<file path="config.mk">
export PLATFORM = asap7
export DESIGN_NAME = preg_free_list_flat
export DESIGN_NICKNAME = d
export VERILOG_FILES = /design/src/rtl/ooo_pkg.sv /design/src/rtl/preg_free_list_if.sv /design/src/rtl/preg_free_list_wrap_ptr.sv /design/src/rtl/preg_free_list.sv /design/src/flat_wrapper.sv
export SDC_FILE = /design/constraint.sdc
export NUM_CORES = 1
export LEC_CHECK = 0
export ABC_CLOCK_PERIOD_IN_PS = 365
export BUFFER_PORTS_ARGS = -buffer_cell BUFx2_ASAP7_75t_R
export CAP_MARGIN = 20
export CORE_MARGIN = 1.2
export CORE_UTILIZATION = 61
export CORNER = BC
export DETAILED_ROUTE_END_ITERATION = 7
export PLACE_DENSITY = 0.81
export SETUP_SLACK_MARGIN = 50.0
export SLEW_MARGIN = 25
export SYNTH_ARGS = -nofsm -noshare
export SYNTH_HDL_FRONTEND = slang
export SYNTH_SLANG_ARGS = --single-unit
</file>
<file path="constraint.sdc">
# times in ps, capacitances in fF
create_clock -name clk -period 365 [get_ports clk]
set_input_delay 54.75 -clock clk [delete_from_list [all_inputs] [get_ports clk]]
set_output_delay 54.75 -clock clk [all_outputs]
set_load 0.5 [all_outputs]
</file>
<file path="src/rtl/ooo_pkg.sv">
// Shared out-of-order core types: register counts and the physical tag type.
// Used by rename, ROB and the physical-register free list.
package ooo_pkg;

    localparam int NUM_PREGS = 128;
    localparam int NUM_AREGS = 32;
    localparam int FL_DEPTH  = NUM_PREGS - NUM_AREGS;
    localparam int PREG_W    = $clog2(NUM_PREGS);

    typedef logic [PREG_W-1:0] preg_t;

endpackage

</file>
<file path="src/rtl/preg_free_list_if.sv">
// Rename/commit <-> free-list handshake bundle.
// Optional macro FREELIST_FLUSH_EN adds the flush and commit_alloc signals.
interface preg_free_list_if;
    import ooo_pkg::*;

    logic  alloc_req;
    preg_t alloc_preg;
    logic  alloc_ready;
    logic  free_valid;
    preg_t free_preg;
    preg_t free_count;
    logic  err_overflow;
`ifdef FREELIST_FLUSH_EN
    logic  flush;
    logic  commit_alloc;

    modport master (
        output alloc_req, free_valid, free_preg, flush, commit_alloc,
        input  alloc_preg, alloc_ready, free_count, err_overflow
    );

    modport slave (
        input  alloc_req, free_valid, free_preg, flush, commit_alloc,
        output alloc_preg, alloc_ready, free_count, err_overflow
    );
`else
    modport master (
        output alloc_req, free_valid, free_preg,
        input  alloc_preg, alloc_ready, free_count, err_overflow
    );

    modport slave (
        input  alloc_req, free_valid, free_preg,
        output alloc_preg, alloc_ready, free_count, err_overflow
    );
`endif

endinterface

</file>
<file path="src/rtl/preg_free_list_wrap_ptr.sv">
// Modulo-DEPTH incrementing pointer with enable, parallel load and
// synchronous reset. DEPTH need not be a power of two, so the wrap from
// DEPTH-1 back to 0 is explicit.
module wrap_ptr #(
    parameter int DEPTH = 96,
    parameter int W     = $clog2(DEPTH)
) (
    input  logic         clk,
    input  logic         rst,
    input  logic         i_en,
    input  logic         i_load,
    input  logic [W-1:0] i_load_val,
    output logic [W-1:0] o_ptr
);

    logic [W-1:0] r_ptr;

    // Pointer register: load wins over increment; increment wraps at DEPTH-1.
    always_ff @(posedge clk) begin
        if (rst) begin
            r_ptr <= '0;
        end else if (i_load) begin
            r_ptr <= i_load_val;
        end else if (i_en) begin
            r_ptr <= (r_ptr == W'(DEPTH - 1)) ? '0 : r_ptr + W'(1);
        end
    end

    assign o_ptr = r_ptr;

endmodule

</file>
<file path="src/rtl/preg_free_list.sv">
// Physical-register free list for the rename stage.
// Rename peeks the head and pops on a real destination write; commit pushes
// superseded registers at the tail. Storage is a circular array that resets
// to P(NUM_AREGS)..P(NUM_PREGS-1).
// Optional macro FREELIST_FLUSH_EN adds a committed-head checkpoint so a
// flush can rewind every speculative allocation in one cycle.
module preg_free_list
    import ooo_pkg::*;
(
    input  logic            clk,
    input  logic            rst,
    preg_free_list_if.slave fl_bus
);

    localparam int    DEPTH     = FL_DEPTH;
    localparam int    PTR_W     = $clog2(DEPTH);
    localparam preg_t DEPTH_CNT = preg_t'(DEPTH);
    localparam preg_t ONE_CNT   = preg_t'(1);

    preg_t            r_array [DEPTH];
    preg_t            r_count;
    logic             r_err_overflow;

    logic [PTR_W-1:0] w_head;
    logic [PTR_W-1:0] w_tail;
    logic             w_empty;
    logic             w_full;
    logic             w_free_nz;
    logic             w_pop;
    logic             w_push;
    logic             w_overflow;
    logic             w_head_load;
    logic [PTR_W-1:0] w_head_load_val;
    preg_t            w_count_step;
    preg_t            w_count_next;

    assign w_empty    = (r_count == '0);
    assign w_full     = (r_count == DEPTH_CNT);
    assign w_free_nz  = fl_bus.free_valid && (fl_bus.free_preg != '0);
    assign w_push     = w_free_nz && !w_full;
    assign w_overflow = w_free_nz && w_full;

`ifdef FREELIST_FLUSH_EN
    logic [PTR_W-1:0] w_commit_head;
    logic [PTR_W-1:0] w_commit_head_next;
    preg_t            r_spec_count;
    preg_t            w_spec_after_commit;

    assign w_pop = fl_bus.alloc_req && !w_empty && !fl_bus.flush;

    assign w_commit_head_next = !fl_bus.commit_alloc ? w_commit_head :
                                (w_commit_head == PTR_W'(DEPTH - 1)) ? '0 :
                                w_commit_head + PTR_W'(1);

    assign w_spec_after_commit = fl_bus.commit_alloc ? (r_spec_count - ONE_CNT)
                                                     : r_spec_count;

    assign w_head_load     = fl_bus.flush;
    assign w_head_load_val = w_commit_head_next;

    wrap_ptr #(.DEPTH(DEPTH), .W(PTR_W)) u_commit_ptr (
        .clk        (clk),
        .rst        (rst),
        .i_en       (fl_bus.commit_alloc),
        .i_load     (1'b0),
        .i_load_val ('0),
        .o_ptr      (w_commit_head)
    );

    // Speculative allocation count: pops add, retirements subtract, flush clears.
    always_ff @(posedge clk) begin
        if (rst) begin
            r_spec_count <= '0;
        end else if (fl_bus.flush) begin
            r_spec_count <= '0;
        end else if (w_pop) begin
            r_spec_count <= w_spec_after_commit + ONE_CNT;
        end else begin
            r_spec_count <= w_spec_after_commit;
        end
    end
`else
    assign w_pop           = fl_bus.alloc_req && !w_empty;
    assign w_head_load     = 1'b0;
    assign w_head_load_val = '0;
`endif

    wrap_ptr #(.DEPTH(DEPTH), .W(PTR_W)) u_head_ptr (
        .clk        (clk),
        .rst        (rst),
        .i_en       (w_pop),
        .i_load     (w_head_load),
        .i_load_val (w_head_load_val),
        .o_ptr      (w_head)
    );

    wrap_ptr #(.DEPTH(DEPTH), .W(PTR_W)) u_tail_ptr (
        .clk        (clk),
        .rst        (rst),
        .i_en       (w_push),
        .i_load     (1'b0),
        .i_load_val ('0),
        .o_ptr      (w_tail)
    );

    // Next occupancy: push/pop net change, plus rewound entries on a flush.
    always_comb begin
        w_count_step = r_count;
        if (w_push && !w_pop) begin
            w_count_step = r_count + ONE_CNT;
        end else if (w_pop && !w_push) begin
            w_count_step = r_count - ONE_CNT;
        end
        w_count_next = w_count_step;
`ifdef FREELIST_FLUSH_EN
        if (fl_bus.flush) begin
            w_count_next = w_count_step + w_spec_after_commit;
        end
`endif
    end

    // Occupancy register; reset means every non-architectural register is free.
    always_ff @(posedge clk) begin
        if (rst) begin
            r_count <= DEPTH_CNT;
        end else begin
            r_count <= w_count_next;
        end
    end

    // Sticky overflow flag; only reset clears it.
    always_ff @(posedge clk) begin
        if (rst) begin
            r_err_overflow <= 1'b0;
        end else if (w_overflow) begin
            r_err_overflow <= 1'b1;
        end
    end

    // Entry storage: reset to the initial free pool, write returned tags at tail.
    always_ff @(posedge clk) begin
        if (rst) begin
            for (int i = 0; i < DEPTH; i++) begin
                r_array[i] <= preg_t'(NUM_AREGS + i);
            end
        end else if (w_push) begin
            r_array[w_tail] <= fl_bus.free_preg;
        end
    end

    assign fl_bus.alloc_preg   = r_array[w_head];
    assign fl_bus.alloc_ready  = !w_empty;
    assign fl_bus.free_count   = r_count;
    assign fl_bus.err_overflow = r_err_overflow;

endmodule

</file>
<file path="src/flat_wrapper.sv">
// flat-port wrapper written by rule: the top's interface ports become plain ports
module preg_free_list_flat import ooo_pkg::*;
  (clk, rst, fl_bus_alloc_req, fl_bus_free_valid, fl_bus_free_preg, fl_bus_alloc_preg, fl_bus_alloc_ready, fl_bus_free_count, fl_bus_err_overflow);
  preg_free_list_if fl_bus_i ();
  input  logic clk;
  input  logic rst;
  input wire logic [$bits(fl_bus_i.alloc_req)-1:0] fl_bus_alloc_req;
  input wire logic [$bits(fl_bus_i.free_valid)-1:0] fl_bus_free_valid;
  input wire logic [$bits(fl_bus_i.free_preg)-1:0] fl_bus_free_preg;
  output wire logic [$bits(fl_bus_i.alloc_preg)-1:0] fl_bus_alloc_preg;
  output wire logic [$bits(fl_bus_i.alloc_ready)-1:0] fl_bus_alloc_ready;
  output wire logic [$bits(fl_bus_i.free_count)-1:0] fl_bus_free_count;
  output wire logic [$bits(fl_bus_i.err_overflow)-1:0] fl_bus_err_overflow;
  assign fl_bus_i.alloc_req = fl_bus_alloc_req;
  assign fl_bus_i.free_valid = fl_bus_free_valid;
  assign fl_bus_i.free_preg = fl_bus_free_preg;
  assign fl_bus_alloc_preg = fl_bus_i.alloc_preg;
  assign fl_bus_alloc_ready = fl_bus_i.alloc_ready;
  assign fl_bus_free_count = fl_bus_i.free_count;
  assign fl_bus_err_overflow = fl_bus_i.err_overflow;
  preg_free_list u_core (.clk(clk), .rst(rst), .fl_bus(fl_bus_i));
endmodule
</file>
* Word level (Yosys, flattened, before mapping) *
Memories as Yosys holds them, arrays and structs flattened. A register that Yosys moved wholly into a read port is not among the register bits.
Index checks and enable logic that the tools add are counted.

storage, ports and cells
  output and inout port bits = 16
  bits in writable memories = 672
  memories = 1
  input port bits = 11
  latch bits = 0
  bits in read-only memories = 0
  register bits = 22

operators by class
  mux-type cells = 14
  multiply operators = 0
  shifts and indexed selects = 0
  reductions and logical operators = 14
  add/subtract/negate cells = 4
  div/mod/pow operators = 0
  equality and inequality tests = 3
  $lt $le $gt $ge = 0
  bitwise operators = 0

memory list
  name            depth  width  read ports  clocked after Yosys merged registers in  wr ports  RTL line              RTL
  u_core.r_array  96     7      1           1                                        96        preg_free_list.sv:20  preg_t r_array [DEPTH];

operators with widths
  cell                 count
  $mux 7               8
  $add 7x1->7 const B  3
  $eq 7x7->1 const B   3
  $logic_not 7->1      1
  $reduce_bool 7->1    1
  $reduce_or 7->1      1
  $sub 7x1->7 const B  1
  $logic_and 1x1->1    6
  $mux 1               6
  $logic_not 1->1      4
  $reduce_bool 2->1    1

* Depth between registers and ports, before layout *
Gate-level depths: netlist (run 1).

  depth in word-level cells = 8
  mapped depth = 11
  mapped depth without buffers = 9

* By module *
Synthesis (run 1) repeated with hierarchy kept, for this count alone.

unflattened totals
  cell total of the unflattened synthesis = 5459
  area total of the unflattened synthesis = 670.053 µm²

modules (own cells, without submodules)
  module          area an instance (µm²)  seq. area each (µm²)  cells an instance  instances
  preg_free_list  658.681                 263.606               5363               1
  wrap_ptr        5.686                   2.041                 48                 2

* Worst setup path after synthesis (run 1) *
No wires, ideal clock.

  path kind = reg-to-output
  from = register (tool-made name)
  to = output fl_bus_alloc_preg[0]
  data arrival time = 235.5 ps
  cell stages (with the launch flop) = 10
  setup slack = 74.8 ps
  data required time = 310.2 ps
  path through = DFFHQNx1 > INVx1 > AND2x2 > BUFx2 > BUFx2 > OA211x2 > OR4x1 > AO31x2 > OA22x2 > OA211x2

RTL lines
  element        RTL line            RTL
  end, declared  flat_wrapper.sv:10  output wire logic [$bits(fl_bus_i.alloc_preg)-1:0] fl_bus_alloc_preg;

==> results of run 1 <==
## layer usage
metal	vias up	global-route usage, %	wire length, um
M4	277	4.44	2640
M7	-	0	0
M5	9	2.28	371
M6	0	0	11
M2	26500	35.9	5530
M3	4140	28.5	7480
M1	17900	-	-
## cell families (layout without fill, tap and decap cells)
| group | Yosys count | in the layout |
|---|---|---|
| and+or+nand+nor | 1617 | 1617 |
| DFF | 925 | 925 |
| xor gates and xnor gates | 8 | 8 |
| adders and majority gates | 1 | 1 |
| buffers and inverters | 1157 | 950 |
| AOI/OAI and AO/OA | 1753 | 1753 |
## what timing repair did
| action | CTS | global route |
|---|---|---|
| cloned | 5 | 8 |
| pin swaps | 6 | 24 |
| endpoints found under the setup margin | 7 | 11 |
| setup buffers | 23 | 13 |
| hold buffers | 0 | 1 |
| hold endpoints to repair | 0 | 5 |
| gates resized for setup | 56 | 42 |
## registers in the layout, summed over array words and instances, names as in the netlist, named ones only
| name | cells |
|---|---|
| u_core.fl_bus.free_count | 7 |
| u_core.u_head_ptr.o_ptr | 7 |
| u_core.u_tail_ptr.o_ptr | 7 |
| u_core.fl_bus.err_overflow | 1 |
| u_core.r_array | 896 |
## worst max-delay path: stages, from the launching register on
cell and delay [ps]:
DFFHQNx2_ASAP7_75t_R 54, BUFx12f_ASAP7_75t_R 21, OA211x2_ASAP7_75t_R 49, OA21x2_ASAP7_75t_R 18
OR4x1_ASAP7_75t_R 30, OA211x2_ASAP7_75t_R 30, OR3x1_ASAP7_75t_R 22, OA211x2_ASAP7_75t_R 32
BUFx3_ASAP7_75t_R 15
## synth_stat cells (46+ instances only)
master,instances,area (um2)
OR2x2_ASAP7_75t_R,46,4.02
OR4x1_ASAP7_75t_R,68,6.94
INVx1_ASAP7_75t_R,658,28.8
OR3x1_ASAP7_75t_R,494,43.2
AND3x1_ASAP7_75t_R,221,19.3
OA21x2_ASAP7_75t_R,887,90.5
OAI21x1_ASAP7_75t_R,166,19.4
NAND2x1_ASAP7_75t_R,635,55.5
DFFHQNx1_ASAP7_75t_R,925,270
AO21x1_ASAP7_75t_R,230,20.1
BUFx2_ASAP7_75t_R,455,33.2
OA211x2_ASAP7_75t_R,403,47.0
NOR2x1_ASAP7_75t_R,62,5.42
## final cells by class
class	instances	area, um2
clock buffer	73	19.2
clock inverter	11	1.11
fill	5393	400
inverter	659	28.9
multi-input combinational	3379	333
sequential	925	270
tap	306	8.92
timing repair buffer	207	27.6
## metrics by stage
| stage | area (um2) | hold WS [ps] | instances | setup TNS (ps) | worst slack, ps |
|---|---|---|---|---|---|
| 2_1_floorplan | 669 | 35.1 | 5461 | 0 | 74.8 |
| 3_3_place_gp | 657 | 36.2 | 5420 | 0 | 13.2 |
| 3_5_place_dp | 657 | 36.5 | 5420 | 0 | 11.1 |
| 4_1_cts | 683 | 3.35 | 5532 | -431 | -64.6 |
| 5_1_grt | 689 | 4.88 | 5560 | -507 | -77.5 |
| 6_report | 689 | 11.8 | 5560 | -455 | -68.4 |
## power by group
group	total, mW	switching [mW]	internal, mW	leakage [nW]
combinational	1.16	0.678	0.481	352
clock	2.86	1.37	1.49	19.5
sequential	3.93	0.0481	3.88	129
## final timing paths
check                                                      endpoint                                     start  slack, ps  cells after the start
worst max-delay path                           fl_bus_alloc_preg[2]                                  register        -68                      8
worst min-delay path            u_core.r_array[60][5]$_SDFFCE_PN0P_                       fl_bus_free_preg[5]         12                      3
worst max register to register     u_core.r_array[107][3]$_DFFE_PP_  u_core.fl_bus.free_count[4]$_SDFFE_PP0P_         54                      9
worst min register to register      u_core.r_array[97][5]$_DFFE_PP_           u_core.r_array[97][5]$_DFFE_PP_         37                      1
==> out/summary.log, run 1 <==
INFO  timing         layout_min_cycle_time=433ps
INFO  final_layout   layout-area-overhead-vs-synth=2.93%
INFO  min_path       min_path_type=in -> reg
INFO  detailed_routing route.vias.total=48.8k
INFO  logic_synthesis synth_cell_types=39
INFO  worst_setup_path path_max_fanout=41
INFO  floorplan      row_cnt=122
INFO  clock_tree     cts-root-to-sink-buffers=3
INFO  logic_synthesis synth_adder_area_share=0.0305%
INFO  timing         rsz0062_at_grt=true
INFO  outcome        failed_checks=setup timing
INFO  detailed_routing drt_wl_total=16,000um
INFO  final_layout   final_core_util=63.3%
INFO  job            drv_cap=0
INFO  detailed_routing route.detailed.wl_per_inst=2.88um
INFO  clock_tree     numClockSinks=925
INFO  global_routing grtUsageTotal=14.6%
INFO  timing         report.final.hold_viol_count=0
INFO  place          globalplace.congestion=0.614
INFO  global_routing grt_pass1_wl=23,500um
INFO  logic_synthesis postSynth.asyncResetShare=0%
INFO  clock_tree     worstSkewPairLatency=82ps
INFO  clock_tree     cts.reportedPaths.clkPinSlew=16ps
INFO  timing         finalMaxSlewViolations=0
INFO  clock_tree     clock_tree.root_cell=BUFx8_ASAP7_75t_R
INFO  timing         setup-violations-final=7
INFO  logic_synthesis synth.ff_latch_count=925
INFO  clock_tree     tritoncts_clock_tree=done
INFO  timing         period_share=119%
INFO  detailed_routing final_antenna_net_count=0
INFO  detailed_routing detail_route.drc_violations=0
INFO  clock_tree     number_of_clock_buffers_inserted_by_tritoncts=47
INFO  floorplan      floorplan.die_area=0.00126mm2
INFO  logic_synthesis dominant_combinational_cell_family_by_area_after_synthesis=compound AO/OA/AOI/OAI gates
INFO  logic_synthesis yosys_warnings=1
INFO  timing         max_slew_margin=24.9%
INFO  place          dpl.hpwl=9710um
INFO  logic_synthesis synth_flop_cell=DFFHQNx1_ASAP7_75t_R
INFO  worst_setup_path criticalPathCategory=reg -> out
INFO  floorplan      pin_count=27
INFO  logic_synthesis synth_compound_area_share=27.9%
INFO  detailed_routing detail_route.vias_per_cell=8.78
INFO  timing         maximum_achievable_frequency=2.31GHz
INFO  detailed_routing detail_route.iter0.violations=1,444
INFO  global_routing number_of_global_route_vias_before_repair=41.4k
INFO  timing         worst_slack=-68.4ps
INFO  logic_synthesis synth.net_count=5,473
INFO  worst_setup_path worst_ep_required_time=310ps
INFO  logic_synthesis synth.yosys.seq_area_share=40.3%
INFO  worst_setup_path cp_data_arrival_time=379ps
INFO  floorplan      core=0.00109mm2
INFO  final_layout   mostFrequentLayoutCells=919 x DFFHQNx1_ASAP7_75t_R, 887 x OA21x2_ASAP7_75t_R, 655 x INVx1_ASAP7_75t_R
INFO  global_routing grt_overflow=0
INFO  power_and_ir_drop report.power.total=7.95mW
INFO  worst_setup_path worst_setup_path_end_kind=output pin
INFO  timing         clock_skew=9.85ps
INFO  logic_synthesis avgSynthCellArea=0.123um2
INFO  clock_tree     cts-htree-levels=2
INFO  detailed_routing firstDrtPassIters=7
INFO  logic_synthesis syn_std_cell_area=669um2
INFO  global_routing grt_start_max_net_pins=129
INFO  outcome        outcome=complete, but fails checks
INFO  final_layout   antenna-diode-count=0
INFO  floorplan      chipHeight=35.5um
INFO  logic_synthesis synth-xor-area-share=0.192%
INFO  power_and_ir_drop peakVddDrop=0.00702V
INFO  timing         tightestPinTransition=240ps
INFO  final_layout   nets=5,231
INFO  floorplan      initial_utilization=61.5%
INFO  final_layout   most_common_cell_after_layout_fill_and_taps_aside=DFFHQNx1_ASAP7_75t_R
INFO  place          placement.io_buffers=26
INFO  worst_setup_path critical_path_start_type=register
INFO  logic_synthesis postSynthCellCount=5,461
INFO  power_and_ir_drop power-per-cell-area=11,500mW/mm2
INFO  logic_synthesis post_synth_and_or_nand_nor_area_fraction=21.6%
INFO  floorplan      floorplan.die.width=35.5um
INFO  power_and_ir_drop cellLeakagePower=501nW
INFO  final_layout   post_route_cells_drive_above_1_share=33.1%
No activity file was read; power rests on OpenSTA's default activity.
==> run 2: changes to the inputs <==
--- a/config.mk
+++ b/config.mk
@@ -9,10 +9,10 @@
 export BUFFER_PORTS_ARGS = -buffer_cell BUFx2_ASAP7_75t_R
 export CAP_MARGIN = 20
 export CORE_MARGIN = 1.2
-export CORE_UTILIZATION = 61
+export CORE_UTILIZATION = 50
 export CORNER = BC
 export DETAILED_ROUTE_END_ITERATION = 7
-export PLACE_DENSITY = 0.81
+export PLACE_DENSITY = 0.7
 export SETUP_SLACK_MARGIN = 50.0
 export SLEW_MARGIN = 25
 export SYNTH_ARGS = -nofsm -noshare
==> run 2 against run 1 <==
The flow still finishes with violations (setup timing). Core utilization is 11 points lower. Combinational power hardly changed. Wire length increased by 8.6%. Sequential share of layout area down 0.42 points. Design area up 1.1%. Register-to-register slack about the same. Count of clock-buffer cells in the layout grew 5. Sequential power about the same. Worst hold slack gained 1.9 ps. Largest cell class unchanged.
==> out/summary.log, run 2 (synthesis gave the netlist of run 1 again) <==
INFO  floorplan      chipHeight=39.0um
INFO  timing         max_slew_margin=16.5%
INFO  floorplan      core=0.00132mm2
INFO  timing         report.final.hold_viol_count=0
INFO  worst_setup_path criticalPathCategory=reg -> out
INFO  final_layout   multi_input_area=334um2
INFO  clock_tree     clock_tree.root_cell=BUFx8_ASAP7_75t_R
INFO  detailed_routing drt_wl_total=17,400um
INFO  timing         clock_skew=9.06ps
INFO  timing         worst_slack=-69.7ps
INFO  detailed_routing detail_route.vias_per_cell=8.82
INFO  final_layout   antenna-diode-count=0
INFO  worst_setup_path critical-path-max-stage-delay=58ps
INFO  final_layout   layout-area-overhead-vs-synth=4.02%
INFO  final_layout   post_route_cells_drive_above_1_share=33.3%
INFO  final_layout   largest-register=u_core.r_array
INFO  worst_setup_path crit_chain=INVx4 > BUFx6f > OA211x2 > OA21x2 > OR4x1 > AND3x1 > OA33x2 > OA211x2 > BUFx3
INFO  clock_tree     cts-htree-levels=2
INFO  final_layout   most_common_cell_after_layout_fill_and_taps_aside=DFFHQNx1_ASAP7_75t_R
INFO  place          dpl.hpwl=10,500um
INFO  global_routing grt_use_m4=3.22%
INFO  global_routing number_of_global_route_vias_before_repair=41.0k
INFO  global_routing busiest_layer=M2
INFO  worst_setup_path worst_setup_path_end_kind=output pin
INFO  final_layout   n_fill_cell=6,614
INFO  min_path       min_path_type=in -> reg
INFO  global_routing use_m3=26.0%
INFO  timing         layout_min_cycle_time=435ps
INFO  outcome        failed_checks=setup timing
INFO  power_and_ir_drop cellLeakagePower=511nW
INFO  timing         rsz0062_at_grt=true
INFO  final_layout   largest_register_ffs=896
INFO  final_layout   regArea=270um2
INFO  clock_tree     cts-root-to-sink-buffers=3
INFO  clock_tree     cts.reportedPaths.clkPinSlew=15ps
INFO  power_and_ir_drop peakVddDrop=0.00511V
INFO  power_and_ir_drop power-per-cell-area=11,900mW/mm2
INFO  job            drv_cap=0
INFO  clock_tree     worstSkewPairLatency=80ps
INFO  worst_setup_path cp_data_arrival_time=380ps
INFO  timing         period_share=119%
INFO  floorplan      row_cnt=134
INFO  outcome        outcome=complete, but fails checks
INFO  detailed_routing route.vias.total=49.4k
INFO  worst_setup_path worst_path_cell_with_the_longest_stage_delay=DFFHQNx2_ASAP7_75t_R
INFO  detailed_routing detail_route.drc_violations=0
INFO  global_routing grt_start_max_net_pins=129
INFO  place          place_worst_setup_slack=16.0ps
INFO  worst_setup_path critical_path_start_type=register
INFO  global_routing grtUsageTotal=13.0%
INFO  floorplan      pin_count=27
INFO  floorplan      floorplan.die.width=39.0um
INFO  detailed_routing route.detailed.wl_per_inst=3.11um
INFO  timing         tightestPinTransition=267ps
INFO  clock_tree     number_of_clock_buffers_inserted_by_tritoncts=49
INFO  detailed_routing detail_route.iter0.violations=1,345
INFO  worst_setup_path worst_ep_required_time=310ps
INFO  global_routing grt_overflow=0
INFO  timing         finalMaxSlewViolations=0
INFO  detailed_routing firstDrtPassIters=6
INFO  clock_tree     numClockSinks=925
INFO  final_layout   nets=5,242
INFO  place          placement.io_buffers=26
INFO  worst_setup_path crit_top_cell=OA211x2_ASAP7_75t_R
INFO  global_routing grt_pass1_wl=24,800um
INFO  floorplan      initial_utilization=50.7%
INFO  timing         setup-violations-final=7
INFO  worst_setup_path path_max_fanout=33
INFO  clock_tree     tritoncts_clock_tree=done
INFO  place          globalplace.congestion=0.589
INFO  final_layout   mostFrequentLayoutCells=922 x DFFHQNx1_ASAP7_75t_R, 887 x OA21x2_ASAP7_75t_R, 655 x INVx1_ASAP7_75t_R
INFO  global_routing grt_util_m2=32.3%
INFO  floorplan      floorplan.die_area=0.00152mm2
INFO  detailed_routing final_antenna_net_count=0
INFO  timing         maximum_achievable_frequency=2.30GHz
INFO  power_and_ir_drop report.power.total=8.31mW
## run 2: path summary, 6_finish.rpt
path                                            start                                  end  slack, ps  cells past startpoint
max                                          register                 fl_bus_alloc_preg[2]        -70                      9
min                               fl_bus_free_preg[3]  u_core.r_array[38][3]$_SDFFCE_PN0P_         14                      3
max reg2reg  u_core.fl_bus.free_count[2]$_SDFFE_PP0P_  u_core.r_array[73][6]$_SDFFCE_PN1P_         54                      8
min reg2reg           u_core.r_array[97][5]$_DFFE_PP_      u_core.r_array[97][5]$_DFFE_PP_         37                      1
## run 2: timing repair
action,in CTS,in global routing
endpoints found under the hold margin,0,1
setup endpoints to repair,7,10
pin swaps,12,26
hold buffers,0,1
setup buffers,26,15
resized for setup,75,31
cloned,6,9
## run 2: power breakdown
group | internal, mW | total (mW) | switching, mW
sequential | 3.88 | 3.93 | 0.0480
clock | 1.78 | 3.19 | 1.41
combinational | 0.488 | 1.19 | 0.702
total | 6.14 | 8.31 | 2.16
## run 2: cell type report
type	count	share of cell area, %
multi-input cells	3379	47.9
flip-flops and latches	925	38.7
repair buffers	216	4.36
inverters	659	4.20
clock buffers	78	3.24
well taps	336	1.41
clock inverters	9	0.113
## run 2: stage by stage
stage                     instances  hold WS (ps)  TNS [ps]  area [um2]  util (%)
after floorplan                5461          35.1         0         669         -
after global placement         5451          36.2         0         659      49.9
after detailed placement       5451          37.0         0         659      49.9
after CTS                      5570         0.648      -444         689      52.2
after global routing           5602          6.79      -513         696      52.7
final                          5602          13.7      -436         696      52.7
## run 2: metal layers
| layer | share of wire, % | wire [um] |
|---|---|---|
| M7 | 0.029 | 5 |
| M4 | 13 | 2240 |
| M5 | 1.8 | 316 |
| M3 | 48 | 8280 |
| M2 | 38 | 6570 |
| M6 | 0 | 0 |
## run 2: worst max-delay path, delay by kind of cell (launching register included)
family,cells,cell delay [ps]
flip-flops,1,58
AND/OR/NAND/NOR,2,42
buffers and inverters,3,44
AO/OA/AOI/OAI,4,127
==> run 3: changes to the inputs <==
--- a/config.mk
+++ b/config.mk
@@ -11,6 +11,7 @@
 export CORE_MARGIN = 1.2
 export CORE_UTILIZATION = 50
 export CORNER = BC
+export CTS_BUF_LIST = BUFx8_ASAP7_75t_R
 export DETAILED_ROUTE_END_ITERATION = 7
 export PLACE_DENSITY = 0.7
 export SETUP_SLACK_MARGIN = 50.0
==> run 3 against run 2 <==
Worst hold slack lost 4.3 ps. Count of clock-buffer cells in the layout up 56. Total power fell by 0.95%. Global-route usage grew 0.23 points. Design area rose by 0.44%. Register-to-register slack better by 2 ps. Critical endpoint unchanged. Non-clock buffer count up 12. Flip-flop and latch count did not move. Worst setup slack better by 7.0 ps. First-iteration DRC count up 0.97%. The flow still finishes with violations (setup timing).
==> out/summary.log, run 3 (synthesis gave the netlist of run 1 again) <==
INFO  outcome        outcome=complete, but fails checks
INFO  outcome        failed_checks=setup timing
INFO  final_layout   most_common_cell_after_layout_fill_and_taps_aside=DFFHQNx1_ASAP7_75t_R
INFO  clock_tree     cts-htree-levels=3
INFO  timing         setup-violations-final=7
INFO  floorplan      pin_count=27
INFO  timing         finalMaxSlewViolations=0
INFO  floorplan      floorplan.die.width=39.0um
INFO  timing         tightestPinTransition=260ps
INFO  detailed_routing detail_route.iter0.violations=1,358
INFO  floorplan      row_cnt=134
INFO  timing         worst_slack=-62.7ps
INFO  detailed_routing route.detailed.wl_per_inst=3.08um
INFO  detailed_routing detail_route.vias_per_cell=8.78
INFO  place          placement.io_buffers=26
INFO  power_and_ir_drop peakVddDrop=0.00389V
INFO  clock_tree     number_of_clock_buffers_inserted_by_tritoncts=104
INFO  floorplan      floorplan.die_area=0.00152mm2
INFO  clock_tree     cts-root-to-sink-buffers=3
INFO  min_path       min_path_type=in -> reg
INFO  detailed_routing drt_wl_total=17,600um
INFO  worst_setup_path top_family_by_delay_on_critical_path=compound AO/OA/AOI/OAI gates
INFO  power_and_ir_drop p_comb_share=14.7%
INFO  worst_setup_path cp_data_arrival_time=373ps
INFO  clock_tree     numClockSinks=925
INFO  worst_setup_path worst_path_cell_with_the_longest_stage_delay=DFFHQNx3_ASAP7_75t_R
INFO  timing         layout_min_cycle_time=428ps
INFO  floorplan      initial_utilization=50.7%
INFO  worst_setup_path path_max_fanout=8
INFO  power_and_ir_drop clock_power_share=37.4%
INFO  floorplan      core=0.00132mm2
INFO  clock_tree     tritoncts_clock_tree=done
INFO  power_and_ir_drop internal_power=6.07mW
INFO  final_layout   nets=5,309
INFO  final_layout   antenna-diode-count=0
INFO  detailed_routing m2_routed_wirelength_after_detailed_routing=6470um
INFO  global_routing number_of_global_route_vias_before_repair=41.7k
INFO  clock_tree     worstSkewPairLatency=76ps
INFO  floorplan      chipHeight=39.0um
INFO  timing         period_share=117%
INFO  worst_setup_path worst_ep_required_time=310ps
INFO  worst_setup_path criticalPathCategory=reg -> out
INFO  job            drv_cap=0
INFO  timing         clock_skew=5.15ps
INFO  final_layout   largest-register=u_core.r_array
INFO  timing         rsz0062_at_grt=true
INFO  worst_setup_path crit_top_cell=BUFx12f_ASAP7_75t_R
INFO  power_and_ir_drop switching_share=26.2%
INFO  place          globalplace.congestion=0.589
INFO  power_and_ir_drop share_seq_of_total_power=47.9%
INFO  final_layout   final_cell_area=699um2
INFO  final_layout   layout-area-overhead-vs-synth=4.47%
INFO  timing         report.final.hold_viol_count=0
INFO  power_and_ir_drop report.power.total=8.23mW
INFO  timing         max_slew_margin=18.8%
INFO  final_layout   largest_register_ffs=896
INFO  final_layout   mostFrequentLayoutCells=922 x DFFHQNx1_ASAP7_75t_R, 887 x OA21x2_ASAP7_75t_R, 696 x INVx1_ASAP7_75t_R
INFO  detailed_routing final_antenna_net_count=0
INFO  power_and_ir_drop power-per-cell-area=11,800mW/mm2
INFO  power_and_ir_drop cellLeakagePower=508nW
INFO  timing         maximum_achievable_frequency=2.34GHz
INFO  detailed_routing m3_length=8400um
INFO  place          dpl.hpwl=10,500um
INFO  final_layout   post_route_cells_drive_above_1_share=33.9%
INFO  worst_setup_path critical_path_start_type=register
INFO  global_routing grt_start_max_net_pins=129
INFO  global_routing grt_overflow=0
INFO  detailed_routing detail_route.drc_violations=0
INFO  detailed_routing route.vias.total=50.1k
INFO  worst_setup_path timing.critical_path.buf_inv=4
INFO  worst_setup_path critical-path-max-stage-delay=52ps
INFO  clock_tree     cts_hold_repair.buffers=0
INFO  clock_tree     cts.reportedPaths.clkPinSlew=13ps
INFO  worst_setup_path crit_chain=BUFx12f > BUFx12f > BUFx12f > NAND2x1 > OA211x2 > OA21x2 > OR4x1 > AND3x1 > OA33x2 > OA211x2 > BUFx3
INFO  power_and_ir_drop p_switching=2.16mW
INFO  global_routing grt_pass1_wl=25,200um
INFO  place          detailed_place.area=659um2
INFO  worst_setup_path worst_setup_path_end_kind=output pin
INFO  detailed_routing length_of_routed_m4_wiring=2430um
INFO  clock_tree     clock_tree.root_cell=BUFx8_ASAP7_75t_R
INFO  detailed_routing firstDrtPassIters=5
INFO  global_routing grtUsageTotal=13.2%
-- run 3: cell types whose count changed in the layout (fill, tap and decap cells not counted), moves of 5 or more --
cell                 before  now
BUFx24_ASAP7_75t_R       12    2
BUFx16f_ASAP7_75t_R      55    8
BUFx3_ASAP7_75t_R        97  110
BUFx6f_ASAP7_75t_R       39   34
BUFx8_ASAP7_75t_R         7  135
BUFx12_ASAP7_75t_R        9    0
INVx3_ASAP7_75t_R         7    2
INVx1_ASAP7_75t_R       655  696
INVx2_ASAP7_75t_R         0    5
-- run 3: worst paths after layout --
path,from,endpoint,slack (ps),depth (start not counted)
worst max register to register,u_core.fl_bus.free_count[3]$_SDFFE_PP0P_,u_core.r_array[73][6]$_SDFFCE_PN1P_,56,8
worst max-delay path,register,fl_bus_alloc_preg[2],-63,11
worst min-delay path,rst,u_core.r_array[34][4]$_SDFFCE_PN0P_,9,3
worst min register to register,u_core.r_array[97][5]$_DFFE_PP_,u_core.r_array[97][5]$_DFFE_PP_,37,1
-- run 3: metrics by stage --
step           hold WS (ps)  util, %  cells  worst slack (ps)  TNS, ps
3_5_place_dp           37.0     49.9   5451              16.0        0
5_1_grt                2.67     53.0   5709             -71.6     -484
4_1_cts                3.84     52.5   5677             -60.4     -411
6_report               9.38     53.0   5709             -62.7     -411
3_3_place_gp           36.2     49.9   5451              16.2        0
2_1_floorplan          35.1        -   5461              74.8        0
-- run 3: timing repair --
item | CTS | global route
setup endpoints to repair | 7 | 10
setup buffers | 33 | 17
pin swaps | 11 | 28
gates cloned | 11 | 9
gates resized for setup | 85 | 30
-- run 3: per-layer routing --
metal  track usage [%]  vias to the layer above  share of wire [%]
M1                   -                    18100                  -
M4                3.63                      319                 14
M6                   0                        0                  0
M3                26.4                     3985                 48
M2                32.3                    27700                 37
M7                   0                        -                  0
M5                2.04                        2                1.8
-- run 3: area by class of cell --
type | instances | area, um2
clock buffers | 134 | 23.4
clock inverters | 48 | 2.25
fillers | 6683 | 621
inverters | 659 | 29.0
multi-input cells | 3379 | 334
flip-flops and latches | 925 | 270
well taps | 336 | 9.80
repair buffers | 228 | 31.1
-- run 3: tightest hold or removal path, cell delays in order --
cell and delay (ps):
BUFx8_ASAP7_75t_R 20, OAI21x1_ASAP7_75t_R 9, OA21x2_ASAP7_75t_R 12
-- run 3: power groups by stage --
stage               registers (mW)  logic (mW)  clock network [mW]
detailed placement            4.07        1.09                   0
CTS                           3.94        1.16                3.07
finish                        3.94        1.21                3.08
global placement              4.07        1.09                   0
floorplan                     4.06       0.918                   0
global route                  3.94        1.24                3.20
